Note: the PDK is modified. The flow below ran on ASAP7 with modified .lib files, in which the cells' delays, pin capacitances and power were randomly rescaled. The results are therefore not those of the original ASAP7. The other PDK files (.lef, .gds, wire RC) are unchanged.

**src/rtl/sound_arbiter.sv**
```systemverilog
// sound_arbiter: latches request edges and plays one fixed-priority sound at a time, each followed by a silence gap
module sound_arbiter #(
   parameter int NUM_REQ     = 6,
   parameter int PLAY_CYCLES = 25_000_000,
   parameter int GAP_CYCLES  = 2_500_000,
   parameter bit PREEMPT     = 1'b0,
   parameter int CNT_W       = 32,
   parameter int IDX_W       = $clog2(NUM_REQ)
) (
   input  logic               clk,
   input  logic               resetN,
   input  logic [NUM_REQ-1:0] reqIn,
   input  logic               mute,
   output logic               soundActive,
   output logic [IDX_W-1:0]   soundIdx,
   output logic [NUM_REQ-1:0] soundOneHot,
   output logic               startPulse,
   output logic [NUM_REQ-1:0] pendingOut
);
   typedef enum logic [1:0] {IDLE, PLAY, GAP} stateT;
   stateT state, stateNext;
   logic [CNT_W-1:0] cnt, cntNext;
   logic [NUM_REQ-1:0] reqPrev, pending, pendingNext, rise, clearMask;
   logic [IDX_W-1:0] winIdx, idxNext;
   logic hasPend, grant, preempt;
   assign rise = reqIn & ~reqPrev;
   assign hasPend = |pending;
   assign pendingOut = pending;
   assign preempt = PREEMPT && state == PLAY && hasPend && winIdx < soundIdx;
   // the lowest set pending index wins
   always_comb begin
      winIdx = '0;
      for (int i = NUM_REQ - 1; i >= 0; i--)
         if (pending[i]) winIdx = IDX_W'(i);
   end
   // next state, duration counter and grant decision; mute overrides everything
   always_comb begin
      stateNext = state;
      cntNext = cnt;
      grant = 1'b0;
      case (state)
         IDLE: begin
            stateNext = hasPend ? PLAY : IDLE;
            grant = hasPend;
         end
         PLAY: begin
            grant = preempt;
            stateNext = (!preempt && cnt == '0) ? GAP : PLAY;
            cntNext = preempt ? cnt : (cnt == '0) ? CNT_W'(GAP_CYCLES - 1) : cnt - CNT_W'(1);
         end
         default: begin
            stateNext = (cnt == '0) ? IDLE : GAP;
            cntNext = (cnt == '0) ? cnt : cnt - CNT_W'(1);
         end
      endcase
      if (grant) cntNext = CNT_W'(PLAY_CYCLES - 1);
      if (mute) begin
         stateNext = IDLE;
         cntNext = '0;
         grant = 1'b0;
      end
   end
   // a granted channel clears its pending bit, but a rise in the same cycle sets it again
   assign clearMask = grant ? NUM_REQ'(1) << winIdx : '0;
   assign pendingNext = mute ? '0 : (pending & ~clearMask) | rise;
   assign idxNext = (stateNext == PLAY) ? (grant ? winIdx : soundIdx) : '0;
   // state, counter, edge history, pending set and registered outputs
   always_ff @(posedge clk or negedge resetN) begin
      if (!resetN) begin
         state <= IDLE;
         cnt <= '0;
         reqPrev <= '0;
         pending <= '0;
         soundIdx <= '0;
         soundActive <= 1'b0;
         soundOneHot <= '0;
         startPulse <= 1'b0;
      end else begin
         state <= stateNext;
         cnt <= cntNext;
         reqPrev <= reqIn;
         pending <= pendingNext;
         soundIdx <= idxNext;
         soundActive <= stateNext == PLAY;
         soundOneHot <= (stateNext == PLAY) ? NUM_REQ'(1) << idxNext : '0;
         startPulse <= grant;
      end
   end
endmodule

```
**config.mk**
```make
export PLATFORM = asap7
export DESIGN_NAME = sound_arbiter
export DESIGN_NICKNAME = d
export VERILOG_FILES = /design/src/rtl/sound_arbiter.sv
export SDC_FILE = /design/constraint.sdc
export NUM_CORES = 1
export LEC_CHECK = 0
export ABC_AREA = 1
export BUFFER_PORTS_ARGS = -buffer_cell BUFx2_ASAP7_75t_R
export CAP_MARGIN = 30
export CORE_ASPECT_RATIO = 0.5
export CORE_MARGIN = 1.2
export CORE_UTILIZATION = 45
export CORNER = TC
export DETAILED_ROUTE_END_ITERATION = 8
export HOLD_SLACK_MARGIN = 5.0
export MAX_ROUTING_LAYER = M5
export PLACE_DENSITY_LB_ADDON = 0.15
export SYNTH_ARGS = -nofsm -noshare
export SYNTH_HDL_FRONTEND = slang
export SYNTH_SLANG_ARGS = --single-unit
export TC_NLDM_LIB_FILES = /design/modified/asap7sc7p5t_AO_RVT_TT_nldm_211120.lib /design/modified/asap7sc7p5t_INVBUF_RVT_TT_nldm_220122.lib /design/modified/asap7sc7p5t_OA_RVT_TT_nldm_211120.lib /design/modified/asap7sc7p5t_SIMPLE_RVT_TT_nldm_211120.lib /design/modified/asap7sc7p5t_SEQ_RVT_TT_nldm_220123.lib
```
**constraint.sdc**
```tcl
# times in ps, capacitances in fF
create_clock -name clk -period 282 [get_ports clk]
set_clock_uncertainty 20 [all_clocks]
set_input_delay 42.3 -clock clk [delete_from_list [all_inputs] [get_ports clk]]
set_output_delay 42.3 -clock clk [all_outputs]
set_load 2 [all_outputs]
```
**asap7_excerpts/config.mk**
```make
# Some lines of asap7/config.mk
# The design's config.mk overrides what is set with ?=.
export DONT_USE_CELLS          = *x1p*_ASAP7* *xp*_ASAP7*
export DONT_USE_CELLS          += SDF* ICG*
export IO_PLACER_H             ?= M4
export IO_PLACER_V             ?= M5
export MIN_ROUTING_LAYER       ?= M2
export MIN_CLK_ROUTING_LAYER   ?= M4
export MAX_ROUTING_LAYER       ?= M7
```
**asap7_excerpts/tech.lef**
```lef
# Some lines of asap7/lef/asap7_tech_1x_201209.lef
LAYER M2
  TYPE ROUTING ;
  DIRECTION HORIZONTAL ;
  WIDTH 0.018 ;
  PITCH 0.045 0.036 ;
END M2
LAYER M3
  TYPE ROUTING ;
  DIRECTION VERTICAL ;
  PITCH 0.036 ;
  WIDTH 0.018 ;
END M3
LAYER M4
  TYPE ROUTING ;
  DIRECTION HORIZONTAL ;
  PITCH 0.048 ;
  WIDTH 0.024 ;
END M4
LAYER M5
  TYPE ROUTING ;
  DIRECTION VERTICAL ;
  PITCH 0.048 ;
  WIDTH 0.024 ;
END M5
LAYER M6
  TYPE ROUTING ;
  DIRECTION HORIZONTAL ;
  PITCH 0.064 ;
  WIDTH 0.032 ;
END M6
LAYER M7
  TYPE ROUTING ;
  DIRECTION VERTICAL ;
  PITCH 0.064 ;
  WIDTH 0.032 ;
  TYPE ROUTING ;
  DIRECTION VERTICAL ;
END M7
# Some lines of asap7/lef/asap7sc7p5t_28_R_1x_220121a.lef
SITE asap7sc7p5t
  CLASS CORE ;
  SIZE 0.054 BY 0.270 ;
END asap7sc7p5t
```
**asap7_excerpts/setRC.tcl**
```tcl
# Some lines of asap7/setRC.tcl
# kohm/um and fF/um, for estimates until the routed wires are extracted.
set_layer_rc -layer M2 -resistance 4.62311E-02 -capacitance 1.84542E-01
set_layer_rc -layer M3 -resistance 3.63251E-02 -capacitance 1.53955E-01
set_layer_rc -layer M4 -resistance 2.03083E-02 -capacitance 1.89434E-01
set_layer_rc -layer M5 -resistance 1.93005E-02 -capacitance 1.71593E-01
set_layer_rc -layer M6 -resistance 1.18619E-02 -capacitance 1.76146E-01
set_layer_rc -layer M7 -resistance 1.25311E-02 -capacitance 1.47030E-01
set_wire_rc -signal -resistance 3.23151E-02 -capacitance 1.73323E-01
set_wire_rc -clock -resistance 5.13971E-02 -capacitance 1.44549E-01
```
**asap7_excerpts/modified/cells.lib**
```liberty
/* modified .lib: these are not the original PDK's values */
/* An excerpt, not the whole library; the values are the modified ones that the flow read. It holds,
   for a selection of cell families, the type with the most instances after synthesis of the first
   run. Some cells of the worst setup path after layout of the first run are included. Some of that
   path's arcs have their delay table, with only the index points near the path's slews and loads.
   The other tables are samples, cut to their first index points. All files have the units and
   conditions of the first. Other cells, attributes and tables are omitted. */
/* /design/modified/asap7sc7p5t_AO_RVT_TT_nldm_211120.lib (modified) */
library (asap7sc7p5t_AO_RVT_TT_nldm_211120) {
  delay_model : table_lookup;
  capacitive_load_unit (1,ff);
  leakage_power_unit : "1pW";
  time_unit : "1ps";
  voltage_unit : "1V";
  input_threshold_pct_fall : 50;
  input_threshold_pct_rise : 50;
  nom_voltage : 0.7;
  output_threshold_pct_fall : 50;
  output_threshold_pct_rise : 50;
  slew_lower_threshold_pct_fall : 10;
  slew_lower_threshold_pct_rise : 10;
  slew_upper_threshold_pct_fall : 90;
  slew_upper_threshold_pct_rise : 90;
  lu_table_template (delay_template_7x7_x1) {
    variable_1 : input_net_transition;
    variable_2 : total_output_net_capacitance;
  }
  cell (AOI21x1_ASAP7_75t_R) {
    area : 0.11664;
    leakage_power () {
      value : 102.837;
    }
    pin (Y) {
      direction : output;
      function : "(!A1 * !B) + (!A2 * !B)";
      max_capacitance : 23.04;
      timing () {
        related_pin : "A1";
        timing_sense : negative_unate;
        timing_type : combinational;
        cell_rise (delay_template_7x7_x1) {
          index_1 ("5, 10, 20");
          index_2 ("0.36, 0.72, 1.44");
          values ( \
            "6.82591, 8.10244, 10.5553", \
            "7.86782, 9.13224, 11.5997", \
            "9.42241, 10.9445, 13.6866" \
          );
        }
      }
    }
    pin (A1) {
      direction : input;
      capacitance : 1.42403;
    }
    pin (A2) {
      direction : input;
      capacitance : 1.23301;
    }
    pin (B) {
      direction : input;
      capacitance : 1.45199;
    }
  }
}
/* /design/modified/asap7sc7p5t_INVBUF_RVT_TT_nldm_220122.lib (modified) */
library (asap7sc7p5t_INVBUF_RVT_TT_nldm_211120) {
  lu_table_template (delay_template_7x7_x1) {
    variable_1 : input_net_transition;
    variable_2 : total_output_net_capacitance;
  }
  cell (BUFx6f_ASAP7_75t_R) {
    area : 0.1458;
    leakage_power () {
      value : 442.014;
    }
    pin (Y) {
      direction : output;
      function : "A";
      max_capacitance : 184.32;
      timing () {
        related_pin : "A";
        timing_sense : positive_unate;
        timing_type : combinational;
        cell_rise (delay_template_7x7_x1) {
          index_1 ("5, 10, 20");
          index_2 ("2.88, 5.76, 11.52");
          values ( \
            "9.4009, 10.9507, 13.6723", \
            "10.5087, 12.0553, 14.7808", \
            "12.6243, 14.1646, 16.8788" \
          );
        }
      }
    }
    pin (A) {
      direction : input;
      capacitance : 1.43142;
    }
  }
  cell (INVx1_ASAP7_75t_R) {
    area : 0.04374;
    leakage_power () {
      value : 62.4137;
    }
    pin (Y) {
      direction : output;
      function : "!A";
      max_capacitance : 46.08;
    }
    pin (A) {
      direction : input;
      capacitance : 0.77491;
    }
  }
  cell (INVx2_ASAP7_75t_R) {
    area : 0.05832;
    pin (Y) {
      direction : output;
      function : "!A";
      max_capacitance : 92.16;
      timing () {
        related_pin : "A";
        timing_sense : negative_unate;
        timing_type : combinational;
        cell_rise (delay_template_7x7_x1) {
          index_1 ("5, 10, 20");
          index_2 ("11.52, 23.04");
          values ( \
            "23.9026, 44.3831", \
            "25.5346, 45.98", \
            "28.9016, 49.2961" \
          );
        }
      }
    }
    pin (A) {
      direction : input;
      capacitance : 1.49101;
    }
  }
}
/* /design/modified/asap7sc7p5t_OA_RVT_TT_nldm_211120.lib (modified) */
library (asap7sc7p5t_OA_RVT_TT_nldm_211120) {
  lu_table_template (delay_template_7x7_x1) {
    variable_1 : input_net_transition;
    variable_2 : total_output_net_capacitance;
  }
  power_lut_template (power_template_7x7_x1) {
    variable_1 : input_transition_time;
    variable_2 : total_output_net_capacitance;
  }
  cell (OAI21x1_ASAP7_75t_R) {
    area : 0.11664;
    leakage_power () {
      value : 152.693;
    }
    pin (Y) {
      direction : output;
      function : "(!A1 * !A2) + (!B)";
      max_capacitance : 46.08;
      timing () {
        related_pin : "A1";
        timing_sense : negative_unate;
        timing_type : combinational;
        cell_fall (delay_template_7x7_x1) {
          index_1 ("20, 40");
          index_2 ("1.44, 2.88, 5.76, 11.52");
          values ( \
            "7.66847, 10.3132, 15.2427, 24.9156", \
            "9.4885, 12.6026, 17.9876, 27.7472" \
          );
        }
      }
      internal_power () {
        related_pin : "B";
        when : "(!A1 * A2)";
        rise_power (power_template_7x7_x1) {
          index_1 ("5, 10");
          index_2 ("0.72, 1.44, 2.88");
          values ( \
            "0.295814, 0.298991, 0.304096", \
            "0.287197, 0.292952, 0.295043" \
          );
        }
      }
    }
    pin (A1) {
      direction : input;
      capacitance : 1.346;
    }
    pin (A2) {
      direction : input;
      capacitance : 1.15252;
    }
    pin (B) {
      direction : input;
      capacitance : 1.51333;
    }
  }
}
/* /design/modified/asap7sc7p5t_SIMPLE_RVT_TT_nldm_211120.lib (modified) */
library (asap7sc7p5t_SIMPLE_RVT_TT_nldm_211120) {
  lu_table_template (delay_template_7x7_x1) {
    variable_1 : input_net_transition;
    variable_2 : total_output_net_capacitance;
  }
  power_lut_template (power_template_7x7_x1) {
    variable_1 : input_transition_time;
    variable_2 : total_output_net_capacitance;
  }
  cell (AND2x2_ASAP7_75t_R) {
    area : 0.08748;
    leakage_power () {
      value : 158.773;
    }
    pin (Y) {
      direction : output;
      function : "(A * B)";
      max_capacitance : 92.16;
    }
    pin (A) {
      direction : input;
      capacitance : 0.478493;
    }
    pin (B) {
      direction : input;
      capacitance : 0.521059;
    }
  }
  cell (AND2x4_ASAP7_75t_R) {
    area : 0.1458;
    pin (Y) {
      direction : output;
      function : "(A * B)";
      max_capacitance : 184.32;
      timing () {
        related_pin : "B";
        timing_sense : positive_unate;
        timing_type : combinational;
        cell_fall (delay_template_7x7_x1) {
          index_1 ("10, 20, 40, 80");
          index_2 ("2.88, 5.76");
          values ( \
            "15.5634, 17.9544", \
            "18.3965, 20.7824", \
            "23.3303, 25.7657", \
            "30.1939, 32.8489" \
          );
        }
      }
    }
    pin (A) {
      direction : input;
      capacitance : 1.01259;
    }
    pin (B) {
      direction : input;
      capacitance : 0.976553;
    }
  }
  cell (NAND2x1_ASAP7_75t_R) {
    area : 0.08748;
    leakage_power () {
      value : 137.766;
    }
    pin (Y) {
      direction : output;
      function : "(!A) + (!B)";
      max_capacitance : 46.08;
      internal_power () {
        related_pin : "B";
        rise_power (power_template_7x7_x1) {
          index_1 ("5, 10, 20");
          index_2 ("0.72, 1.44, 2.88");
          values ( \
            "0.122154, 0.127013, 0.130949", \
            "0.117348, 0.121155, 0.125559", \
            "0.112594, 0.115491, 0.119879" \
          );
        }
      }
    }
    pin (A) {
      direction : input;
      capacitance : 1.11891;
    }
    pin (B) {
      direction : input;
      capacitance : 1.11907;
    }
  }
  cell (NAND2x2_ASAP7_75t_R) {
    area : 0.1458;
    pin (Y) {
      direction : output;
      function : "(!A) + (!B)";
      max_capacitance : 92.16;
      timing () {
        related_pin : "A";
        timing_sense : negative_unate;
        timing_type : combinational;
        cell_rise (delay_template_7x7_x1) {
          index_1 ("20, 40");
          index_2 ("1.44, 2.88");
          values ( \
            "15.1767, 18.1293", \
            "20.5547, 24.5249" \
          );
        }
      }
    }
    pin (A) {
      direction : input;
      capacitance : 2.17192;
    }
    pin (B) {
      direction : input;
      capacitance : 2.30466;
    }
  }
  cell (NOR2x1_ASAP7_75t_R) {
    area : 0.08748;
    leakage_power () {
      value : 63.1884;
    }
    pin (Y) {
      direction : output;
      function : "(!A * !B)";
      max_capacitance : 46.08;
      timing () {
        related_pin : "A";
        timing_sense : negative_unate;
        timing_type : combinational;
        cell_rise (delay_template_7x7_x1) {
          index_1 ("5, 10");
          index_2 ("0.72, 1.44, 2.88");
          values ( \
            "7.02708, 9.15136, 13.3362", \
            "8.16553, 10.3066, 14.5132" \
          );
        }
      }
    }
    pin (A) {
      direction : input;
      capacitance : 1.01137;
    }
    pin (B) {
      direction : input;
      capacitance : 1.02735;
    }
  }
  cell (OR2x2_ASAP7_75t_R) {
    area : 0.08748;
    pin (Y) {
      direction : output;
      function : "(A) + (B)";
      max_capacitance : 92.16;
      timing () {
        related_pin : "A";
        timing_sense : positive_unate;
        timing_type : combinational;
        cell_rise (delay_template_7x7_x1) {
          index_1 ("5, 10, 20, 40");
          index_2 ("5.76, 11.52");
          values ( \
            "14.9431, 21.1088", \
            "15.8977, 22.079", \
            "17.6758, 23.8404", \
            "20.8639, 27.0402" \
          );
        }
      }
    }
    pin (A) {
      direction : input;
      capacitance : 0.689135;
    }
    pin (B) {
      direction : input;
      capacitance : 0.708239;
    }
  }
  cell (OR2x6_ASAP7_75t_R) {
    area : 0.17496;
    pin (Y) {
      direction : output;
      function : "(A) + (B)";
      max_capacitance : 184.32;
      timing () {
        related_pin : "A";
        timing_sense : positive_unate;
        timing_type : combinational;
        cell_rise (delay_template_7x7_x1) {
          index_1 ("20, 40");
          index_2 ("2.88, 5.76, 11.52");
          values ( \
            "12.9269, 14.3359, 16.7207", \
            "16.2269, 17.6498, 20.0332" \
          );
        }
      }
    }
    pin (A) {
      direction : input;
      capacitance : 1.38279;
    }
    pin (B) {
      direction : input;
      capacitance : 1.36397;
    }
  }
  cell (OR3x1_ASAP7_75t_R) {
    area : 0.08748;
    leakage_power () {
      value : 103.726;
    }
    pin (Y) {
      direction : output;
      function : "(A) + (B) + (C)";
      max_capacitance : 46.08;
    }
    pin (A) {
      direction : input;
      capacitance : 0.804452;
    }
    pin (B) {
      direction : input;
      capacitance : 0.752164;
    }
    pin (C) {
      direction : input;
      capacitance : 0.752553;
    }
  }
  cell (TIEHIx1_ASAP7_75t_R) {
    area : 0.04374;
    leakage_power () {
      value : 1.04343;
    }
    pin (H) {
      direction : output;
      function : "1";
    }
  }
  cell (XOR2x2_ASAP7_75t_R) {
    area : 0.16038;
    leakage_power () {
      value : 251.26;
    }
    pin (Y) {
      direction : output;
      function : "(A * !B) + (!A * B)";
      max_capacitance : 92.16;
      timing () {
        related_pin : "A";
        timing_sense : positive_unate;
        timing_type : combinational;
        when : "!B";
        cell_rise (delay_template_7x7_x1) {
          index_1 ("5, 10");
          index_2 ("1.44, 2.88");
          values ( \
            "12.5425, 14.6697", \
            "13.1994, 15.3251" \
          );
        }
      }
    }
    pin (A) {
      direction : input;
      capacitance : 0.95767;
    }
    pin (B) {
      direction : input;
      capacitance : 1.01091;
    }
  }
}
/* /design/modified/asap7sc7p5t_SEQ_RVT_TT_nldm_220123.lib (modified) */
library (asap7sc7p5t_SEQ_RVT_TT_nldm_220123) {
  lu_table_template (delay_template_7x7) {
    variable_1 : input_net_transition;
    variable_2 : total_output_net_capacitance;
  }
  power_lut_template (passive_power_template_7x1) {
    variable_1 : input_transition_time;
  }
  cell (DFFASRHQNx1_ASAP7_75t_R) {
    area : 0.37908;
    leakage_power () {
      value : 427.061;
    }
    pin (QN) {
      direction : output;
      function : "IQN";
      max_capacitance : 46.08;
      timing () {
        related_pin : "CLK";
        timing_sense : non_unate;
        timing_type : rising_edge;
        cell_fall (delay_template_7x7) {
          index_1 ("20, 40");
          index_2 ("2.88, 5.76, 11.52");
          values ( \
            "46.276, 54.8721, 68.7098", \
            "49.9033, 58.502, 72.3494" \
          );
        }
      }
    }
    pin (CLK) {
      direction : input;
      capacitance : 0.50456;
      internal_power () {
        when : "(!D * !RESETN * !SETN * !QN)";
        rise_power (passive_power_template_7x1) {
          index_1 ("5, 10, 20");
          values ( \
            "0.19225, 0.190158, 0.186644" \
          );
        }
      }
    }
    pin (D) {
      direction : input;
      capacitance : 0.61223;
    }
    pin (RESETN) {
      direction : input;
      capacitance : 0.806371;
    }
    pin (SETN) {
      direction : input;
      capacitance : 1.1766;
    }
    ff (IQN,IQNN) {
      clear : "!SETN";
      clocked_on : "CLK";
      next_state : "!D";
      preset : "!RESETN";
    }
  }
}
```
# results with the modified .lib
# ---- Use of the excerpt's cells after synthesis of the first run
# cell n total_area_um2
set synth_cells_by_type {}
lappend synth_cells_by_type {DFFASRHQNx1 56 21.228}
lappend synth_cells_by_type {INVx1 49 2.143}
lappend synth_cells_by_type {NAND2x1 34 2.974}
lappend synth_cells_by_type {OAI21x1 30 3.499}
lappend synth_cells_by_type {OR3x1 29 2.537}
lappend synth_cells_by_type {NOR2x1 25 2.187}
lappend synth_cells_by_type {AND2x2 14 1.225}
lappend synth_cells_by_type {OR2x2 13 1.137}
lappend synth_cells_by_type {XOR2x2 11 1.764}
lappend synth_cells_by_type {AOI21x1 7 0.816}
lappend synth_cells_by_type {BUFx6f 5 0.729}
lappend synth_cells_by_type {INVx2 4 0.233}
lappend synth_cells_by_type {OR2x6 2 0.350}
lappend synth_cells_by_type {AND2x4 1 0.146}
lappend synth_cells_by_type {NAND2x2 1 0.146}
lappend synth_cells_by_type {TIEHIx1 1 0.044}
lappend synth_cells_by_type {{other types (16)} 81 9.156}
lappend synth_cells_by_type {{all cells} 363 50.316}

# ---- Cell delays on the worst setup path of the routed design of the first run
# With extracted wires. A load is pins plus wire; the timer also models wire resistance, so a delay can differ from the table's value at that load.
dict set report layout_launch {
  path_kind {reg-to-reg}
  launch_clk_at_ps 37.8
}
# cell arc edge_in_out input_wire_delay_ps input_transition_ps load_fF cell_delay_ps
set layout_path_arcs {}
lappend layout_path_arcs {DFFASRHQNx1 {CLK to QN} {rise to fall} 0.0 21.5 5.89 55.2}
lappend layout_path_arcs {NAND2x2 {A to Y} {fall to rise} 0.5 37.8 2.88 23.8}
lappend layout_path_arcs {OR2x6 {A to Y} {rise to rise} 0.1 24.6 5.61 14.8}
lappend layout_path_arcs {OR2x2 {A to Y} {rise to rise} 0.5 8.1 8.90 17.8}
lappend layout_path_arcs {OR2x2 {A to Y} {rise to rise} 1.7 25.2 7.74 20.1}
lappend layout_path_arcs {OAI21x1 {A1 to Y} {rise to fall} 0.9 21.5 4.55 13.2}
lappend layout_path_arcs {AND2x4 {B to Y} {fall to fall} 0.3 21.5 2.33 18.3}
lappend layout_path_arcs {INVx2 {A to Y} {fall to rise} 0.2 7.1 16.52 30.6}
lappend layout_path_arcs {OA22x2 {A2 to Y} {rise to rise} 6.5 75.0 0.70 21.5}
dict set report layout_capture {
  t_arrival_ps 263.8
  t_required_ps 290.9
  slack_ps 27.2
}

# results with the modified .lib
==> run_results.csv, run 1 <==
group,metric,value,unit
status,status,"finished, final reports clean",
global_route,grt_usage,0.08685,
final_layout,multi_input_area,25.40,um^2
setup_path,crit_type,"flip-flop to flip-flop",
setup_path,worst_ep_required_time,291,ps
cts,clkSlewWorstSetupHoldPaths,22,ps
final_layout,fill_cells,588,
final_layout,diodes,0,
synthesis,synth_cells,363,
sta,slew_violations,0,
global_route,grt_max_degree,38,
final_layout,layout-drive-gt1-share,0.3140,
setup_path,cp_common_cell,"OR2x2",
place,hpwl,662.5,um
global_route,grt_remaining_overflow,0,
cts,cts_tree,"done",
setup_path,critPathLaunchType,"flip-flop",
min_path,hold_path.class,"input pin to asynchronous set/reset pin",
drt,num_vias,3427,
pwr,pwr-share-comb,0.493,
sta,max_freq,3.924,GHz
cts,holdBufCountCts,19,
setup_path,max_stage_delay,55,ps
drt,ant_nets,0,
pwr,switching_share,0.5170,
sta,tightestPinTransition,125.7,ps
synthesis,synthTopCellsByArea,"DFFASRHQNx1 (42%), OAI21x1 (7.0%), NAND2x1 (5.9%)",
drt,remaining_drc_errors,0,
global_route,grt_pass1_vias,3195,
setup_path,critical_path_buf_inv_count,1,
setup_path,worstPathCellList,"NAND2x2 -> OR2x6 -> OR2x2 -> OR2x2 -> OAI21x1 -> AND2x4 -> INVx2 -> OA22x2",
die,core,108.7,um^2
drt,first_pass_iters,4,
pwr,pwr-share-clk,0.185,
synthesis,synth_area_per_cell,0.1386,um^2
die,fp.dieArea,171.4,um^2
cts,clock_sinks,56,
synthesis,synth_cell_types,32,
place,io_buffers,25,
cts,clock_path_buffers,2,
pwr,p_sw,0.0003185,W
setup_path,cp-end-kind,"flip-flop",
drt,drt_iter0_markers,61,
synthesis,yosysSeqAreaShare,0.4219,
pwr,peakVddDrop,3.032,mV
die,placementRows,27,
die,die_x,17.35,um
pwr,pwr_density_cell,10700,nW/um^2
sta,rsz0062_at_grt,"no",
cts,cts_inserted_buffers,5,
synthesis,netlist_area,50.32,um^2
drt,vias_per_cell,6.603,
drt,routed_wl,919,um
sta,setup_tns,0,ps
final_layout,finalInstanceArea,57.58,um^2
place,globalplace.congestion,0.6278,
sta,worst_slew_margin_rel,0.6070,
die,die_h,9.877,um
synthesis,synth_largest_area_cell,"DFFASRHQNx1",
cts,cts_setup_buffers,0,
sta,finalSetupViolCount,0,
setup_path,crit_family,"simple AND/OR/NAND/NOR gates",
global_route,grt_pass1_wl,1498,um
setup_path,crit_arrival,264,ps
final_layout,syn_to_final_growth,14.43,%
setup_path,critPathMaxFanout,11,
pwr,pwr-share-seq,0.322,
final_layout,seq_area,21.23,um^2
cts,clk_latency,40,ps
flow_run,maxCapViolCount,0,
die,io_pins,26,
sta,finalHoldViolCount,0,
cts,cts-root-buf,"BUFx4",
sta,finalCritPeriodShare,0.9037,
synthesis,synth_seq_cells,56,
drt,wl_per_cell,1.771,um
pwr,intPower,0.0002976,W
cts,cts_max_level,2,
cts,cts_resized,0,
pwr,p_leak,47.08,nW
setup_path,cp_slowest_cell,"DFFASRHQNx1",
synthesis,yosys.area.top_type_share,0.4219,
die,start_util,0.4631,
sta,post-route-min-period,254.8,ps
final_layout,final_nets,473,
synthesis,ys.warnings.count,1,
place,postPlaceCellArea,55.36,um^2
Yosys cell counts:
cell	instances
OAI22x1	5
NOR2x1	25
NAND2x1	34
OR3x1	29
OR2x4	2
AOI21x1	7
INVx2	4
AND2x2	14
BUFx6f	5
OR3x2	1
NOR2x2	2
OR4x1	9
OAI21x1	30
TIEHIx1	1
INVx3	1
XOR2x2	11
DFFASRHQNx1	56
AND3x1	5
OA211x2	2
AO21x1	7
OA22x2	4
AND2x4	1
XNOR2x2	1
INVx1	49
OR2x6	2
BUFx3	2
NOR3x1	7
OR2x2	13
BUFx2	4
OA21x2	27
OA31x2	2
NAND2x2	1
cell type report:
cell class,count,area share
clock buffers,6,0.01013
clock inverters,2,0.003039
inverters,54,0.04254
multi-input cells,241,0.4411
flip-flops and latches,56,0.3687
well taps,54,0.02735
tie cells,56,0.04254
repair buffers,50,0.06457
placed cells by master, fill, tap and decap left out, drive strengths merged:
| cell | synthesis | final |
|---|---|---|
| DFFASRHQN | 56 | 56 |
| TIEHI | 1 | 56 |
| INV | 54 | 56 |
| BUF | 11 | 56 |
| NAND2 | 35 | 35 |
| OAI21 | 30 | 30 |
| OR3 | 30 | 30 |
| OA21 | 27 | 27 |
| NOR2 | 27 | 27 |
| OR2 | 17 | 17 |
| AND2 | 15 | 15 |
| XOR2 | 11 | 11 |
| OR4 | 9 | 9 |
| AO21 | 7 | 7 |
| NOR3 | 7 | 7 |
| AOI21 | 7 | 7 |
| OAI22 | 5 | 5 |
| AND3 | 5 | 5 |
| OA22 | 4 | 4 |
| OA211 | 2 | 2 |
| OA31 | 2 | 2 |
| XNOR2 | 1 | 1 |
logic make-up after synthesis:
kind of cell           count (synthesis)  share of synthesized area
AO/OA/AOI/OAI                         84                     0.1921
XOR/XNOR                              12                    0.03825
buffers and inverters                 65                    0.07244
flip-flops                            56                     0.4219
other                                  1                  0.0008693
AND/OR/NAND/NOR                      145                     0.2744
final timing paths:
kind	start	to	slack [ps]	cells past startpoint
worst max-delay path	cnt[1]$_DFFE_PN0P_	cnt[12]$_DFFE_PN0P_	27	8
worst min-delay path	resetN	cnt[31]$_DFFE_PN0P_	5	1
worst max register to register	cnt[1]$_DFFE_PN0P_	cnt[12]$_DFFE_PN0P_	27	8
worst min register to register	cnt[4]$_DFFE_PN0P_	cnt[4]$_DFFE_PN0P_	20	1
max in group asynchronous	resetN	soundIdx[2]$_DFF_PN0_	174	2
min in group clk	reqIn[1]	reqPrev[1]$_DFF_PN0_	13	4
power groups by stage:
stage                     Combinational (W)  Clock, W  Sequential, W
after floorplan                    0.000269         0       0.000198
after global placement             0.000297         0       0.000201
after detailed placement           0.000299         0       0.000202
after CTS                          0.000303  0.000116       0.000199
after global routing               0.000319  0.000123       0.000201
final                              0.000304  0.000114       0.000198
sequential cells by signal (all words and copies together), names as in the netlist:
signal       cells
cnt             32
soundIdx         3
pendingOut       6
soundOneHot      6
startPulse       1
reqPrev          6
state            2
stage by stage:
stage | utilization | setup WS [ps] | hold slack, ps | total power (W) | instances
2_1_floorplan | - | 45.81 | 8.756 | 0.0004673 | 418
3_5_place_dp | 0.5095 | 33.41 | 20.37 | 0.0005005 | 491
4_1_cts | 0.5293 | 31.04 | 5.101 | 0.0006178 | 518
5_1_grt | 0.5299 | 21.06 | 6.255 | 0.0006435 | 519
6_report | 0.5299 | 27.15 | 4.683 | 0.0006162 | 519
3_3_place_gp | 0.5095 | 36.92 | 19.88 | 0.0004979 | 491
worst register-to-register path, delay by kind of cell (launching register included):
| kind | cells | stage delay, ps |
|---|---|---|
| AOI/OAI and AO/OA | 2 | 42 |
| buffers and inverters | 1 | 31 |
| DFF | 1 | 55 |
| and+or+nand+nor | 5 | 98 |
routing by layer:
metal	vias to the layer above	wire [um]	GRT usage
M6	0	0	-
M2	1910	388	0.1604
M5	0	13	0.009690
M7	-	0	-
M1	1325	-	-
M4	21	80	0.02173
M3	171	436	0.1324
No activity file was read; power rests on OpenSTA's default activity.
==> run 2: changes to the inputs <==
ABC_AREA = not set   (was 1)
# results with the modified .lib
==> run_results.csv, run 2 <==
group,metric,value,unit
status,status,"finished, final reports clean",
cts,cts_tree,"done",
final_layout,syn_to_final_growth,20.01,%
cts,clkSlewWorstSetupHoldPaths,24,ps
sta,tightestPinTransition,121.0,ps
sta,post-route-min-period,265.3,ps
final_layout,finalInstanceArea,55.35,um^2
setup_path,reg2reg_from,"cnt[24]$_DFFE_PN0P_",
sta,worst_slew_margin_rel,0.6220,
cts,clk_latency,41,ps
synthesis,synthFlopType,"DFFASRHQNx1",
sta,rsz0062_at_grt,"no",
final_layout,multi_input_area,22.12,um^2
setup_path,crit_type,"flip-flop to flip-flop",
setup_path,worst_ep_required_time,290,ps
setup_path,critical_path_buf_inv_count,1,
setup_path,critPathMaxFanout,12,
final_layout,fill_cells,502,
place,postPlaceCellArea,52.98,um^2
place,io_buffers,25,
synthesis,netlist_top_cells_count,"DFFASRHQNx1 (56), INVx1 (42), AO21x1 (26), AND2x2 (25), AND3x1 (24)",
die,fp.dieArea,159.8,um^2
final_layout,layout-drive-gt1-share,0.3128,
setup_path,worstPathCellList,"AND4x1 -> AND4x1 -> AND5x2 -> NOR2x1 -> BUFx3 -> AOI21x1 -> AO21x1",
drt,ant_nets,0,
synthesis,synth_area_per_cell,0.1446,um^2
final_layout,largest_reg_flops,32,
synthesis,synthTopCellsByArea,"DFFASRHQNx1 (46%), AO21x1 (4.9%), AND2x2 (4.7%)",
cts,cts_setup_buffers,0,
setup_path,ff2ff_setup_slack,17,ps
setup_path,cp-end-kind,"flip-flop",
die,die_x,16.72,um
die,placementRows,25,
drt,remaining_drc_errors,0,
pwr,pwr_density_cell,9914,nW/um^2
cts,clock_path_buffers,2,
global_route,grt_max_degree,39,
setup_path,cp_common_cell,"AND4x1",
sta,max_freq,3.770,GHz
die,io_pins,26,
drt,wl_per_cell,1.914,um
sta,finalSetupViolCount,0,
sta,slew_violations,0,
global_route,use_m3,0.1462,
die,die_h,9.558,um
place,hpwl,704.4,um
synthesis,yosys.area.top_type_share,0.4603,
final_layout,diodes,0,
sta,whs,1.730,ps
global_route,grtUsagem2,0.1876,
setup_path,crit_family,"simple AND/OR/NAND/NOR gates",
synthesis,synth_cell_types,37,
final_layout,regMostFlops,"cnt",
synthesis,synth.most_common_cell,"DFFASRHQNx1",
global_route,grt_usage,0.09951,
global_route,grt_remaining_overflow,0,
sta,finalCritPeriodShare,0.9407,
cts,cts_max_level,2,
synthesis,synth_seq_cells,56,
sta,setup_tns,0,ps
global_route,grt_pass1_wl,1584,um
setup_path,r2r_cells,7,
place,globalplace.congestion,0.6179,
die,core,96.23,um^2
place,dp_cells,462,
setup_path,critPathLaunchType,"flip-flop",
drt,first_pass_iters,4,
synthesis,async_flop_share,1.000,
pwr,p_leak,44.66,nW
drt,vias_per_cell,7.023,
drt,dr_wl_m3,440,um
setup_path,critPathLaunch,"cnt[24]$_DFFE_PN0P_",
cts,cts_inserted_buffers,5,
synthesis,synth_cells,319,
pwr,total_power,0.0005487,W
cts,cts-root-buf,"BUFx4",
drt,num_vias,3427,
setup_path,r2r-end,"cnt[20]$_DFFE_PN0P_",
final_layout,final_nets,446,
setup_path,crit_arrival,274,ps
flow_run,maxCapViolCount,0,
cts,clock_sinks,56,
drt,route.m4.wl,75,um
cts,cts_resized,0,
drt,routed_wl,934,um
global_route,grt-busiest-layer,"M2",
setup_path,max_stage_delay,47,ps
synthesis,synth_largest_area_cell,"DFFASRHQNx1",
sta,finalHoldViolCount,0,
final_layout,seq_area,21.23,um^2
global_route,grt.m4_usage,0.02440,
setup_path,cp_slowest_cell,"DFFASRHQNx1",
synthesis,yosysSeqAreaShare,0.4603,
final_layout,most-common-layout-cells,"DFFASRHQNx1 (56), TIEHIx1 (56), BUFx2 (43)",
cts,holdBufCountCts,18,
pwr,peakVddDrop,3.105,mV
final_layout,instances_no_fill,488,
global_route,grt_pass1_vias,3286,
drt,drt_iter0_markers,124,
min_path,hold_path.class,"input pin to asynchronous set/reset pin",
synthesis,ys.warnings.count,1,
drt,wl_m2,400,um
synthesis,netlist_area,46.12,um^2
die,start_util,0.4792,
run 2: cell count changes in the layout (fill, tap and decap cells not counted), sizes merged, moves of 11 or more:
cell   before  now
OAI21      30    6
OR3        30    8
AND3        5   25
AO21        7   27
NAND2      35   17
OA21       27    9
NOR2       27   10
BUF        56   71
AND4        0   13
INV        56   45
OR2        17    6
run 2: cells by family after synthesis:
family	count (synthesis)	synth area share
other cells	1	0.0009485
simple gates	126	0.2690
xor+xnor	9	0.03130
flops	56	0.4603
buf+inv	52	0.05912
compound gates	75	0.1793
run 2: worst max-delay path by stage:
stage,depth (start not counted),slack (ps),end
2_1_floorplan,8,22,cnt[9]$_DFFE_PN0P_
3_3_place_gp,7,26,cnt[20]$_DFFE_PN0P_
3_5_place_dp,7,22,cnt[14]$_DFFE_PN0P_
4_1_cts,7,19,cnt[20]$_DFFE_PN0P_
5_1_grt,7,10,cnt[20]$_DFFE_PN0P_
6_report,7,17,cnt[20]$_DFFE_PN0P_
run 2: per-stage QoR:
step	worst slack, ps	utilization
floorplan	21.97	-
global placement	26.32	0.5506
detailed placement	22.03	0.5506
CTS	18.56	0.5752
global route	9.827	0.5752
finish	16.73	0.5752
run 2: area by class of cell:
type | instances | share of cell area
Clock buffer | 6 | 0.01502
Clock inverter | 2 | 0.003952
Inverter | 43 | 0.03477
Multi-Input combinational cell | 210 | 0.3996
Sequential cell | 56 | 0.3836
Tap cell | 50 | 0.02634
Tie cell | 56 | 0.04426
Timing Repair Buffer | 65 | 0.09247
run 2: routing by layer:
metal | share of wire | vias to the layer above
M5 | 0.017 | 0
M1 | - | 1284
M7 | 0 | -
M4 | 0.080 | 22
M2 | 0.43 | 1945
M6 | 0 | 0
M3 | 0.47 | 176
run 2: power by group:
part | leakage, nW | internal [W] | total (W) | switching, W
combinational | 30.1 | 0.0000868 | 0.000233 | 0.000146
clock | 1.54 | 0.0000451 | 0.000136 | 0.0000907
sequential | 13.0 | 0.000147 | 0.000180 | 0.0000328
total | 44.7 | 0.000279 | 0.000549 | 0.000270
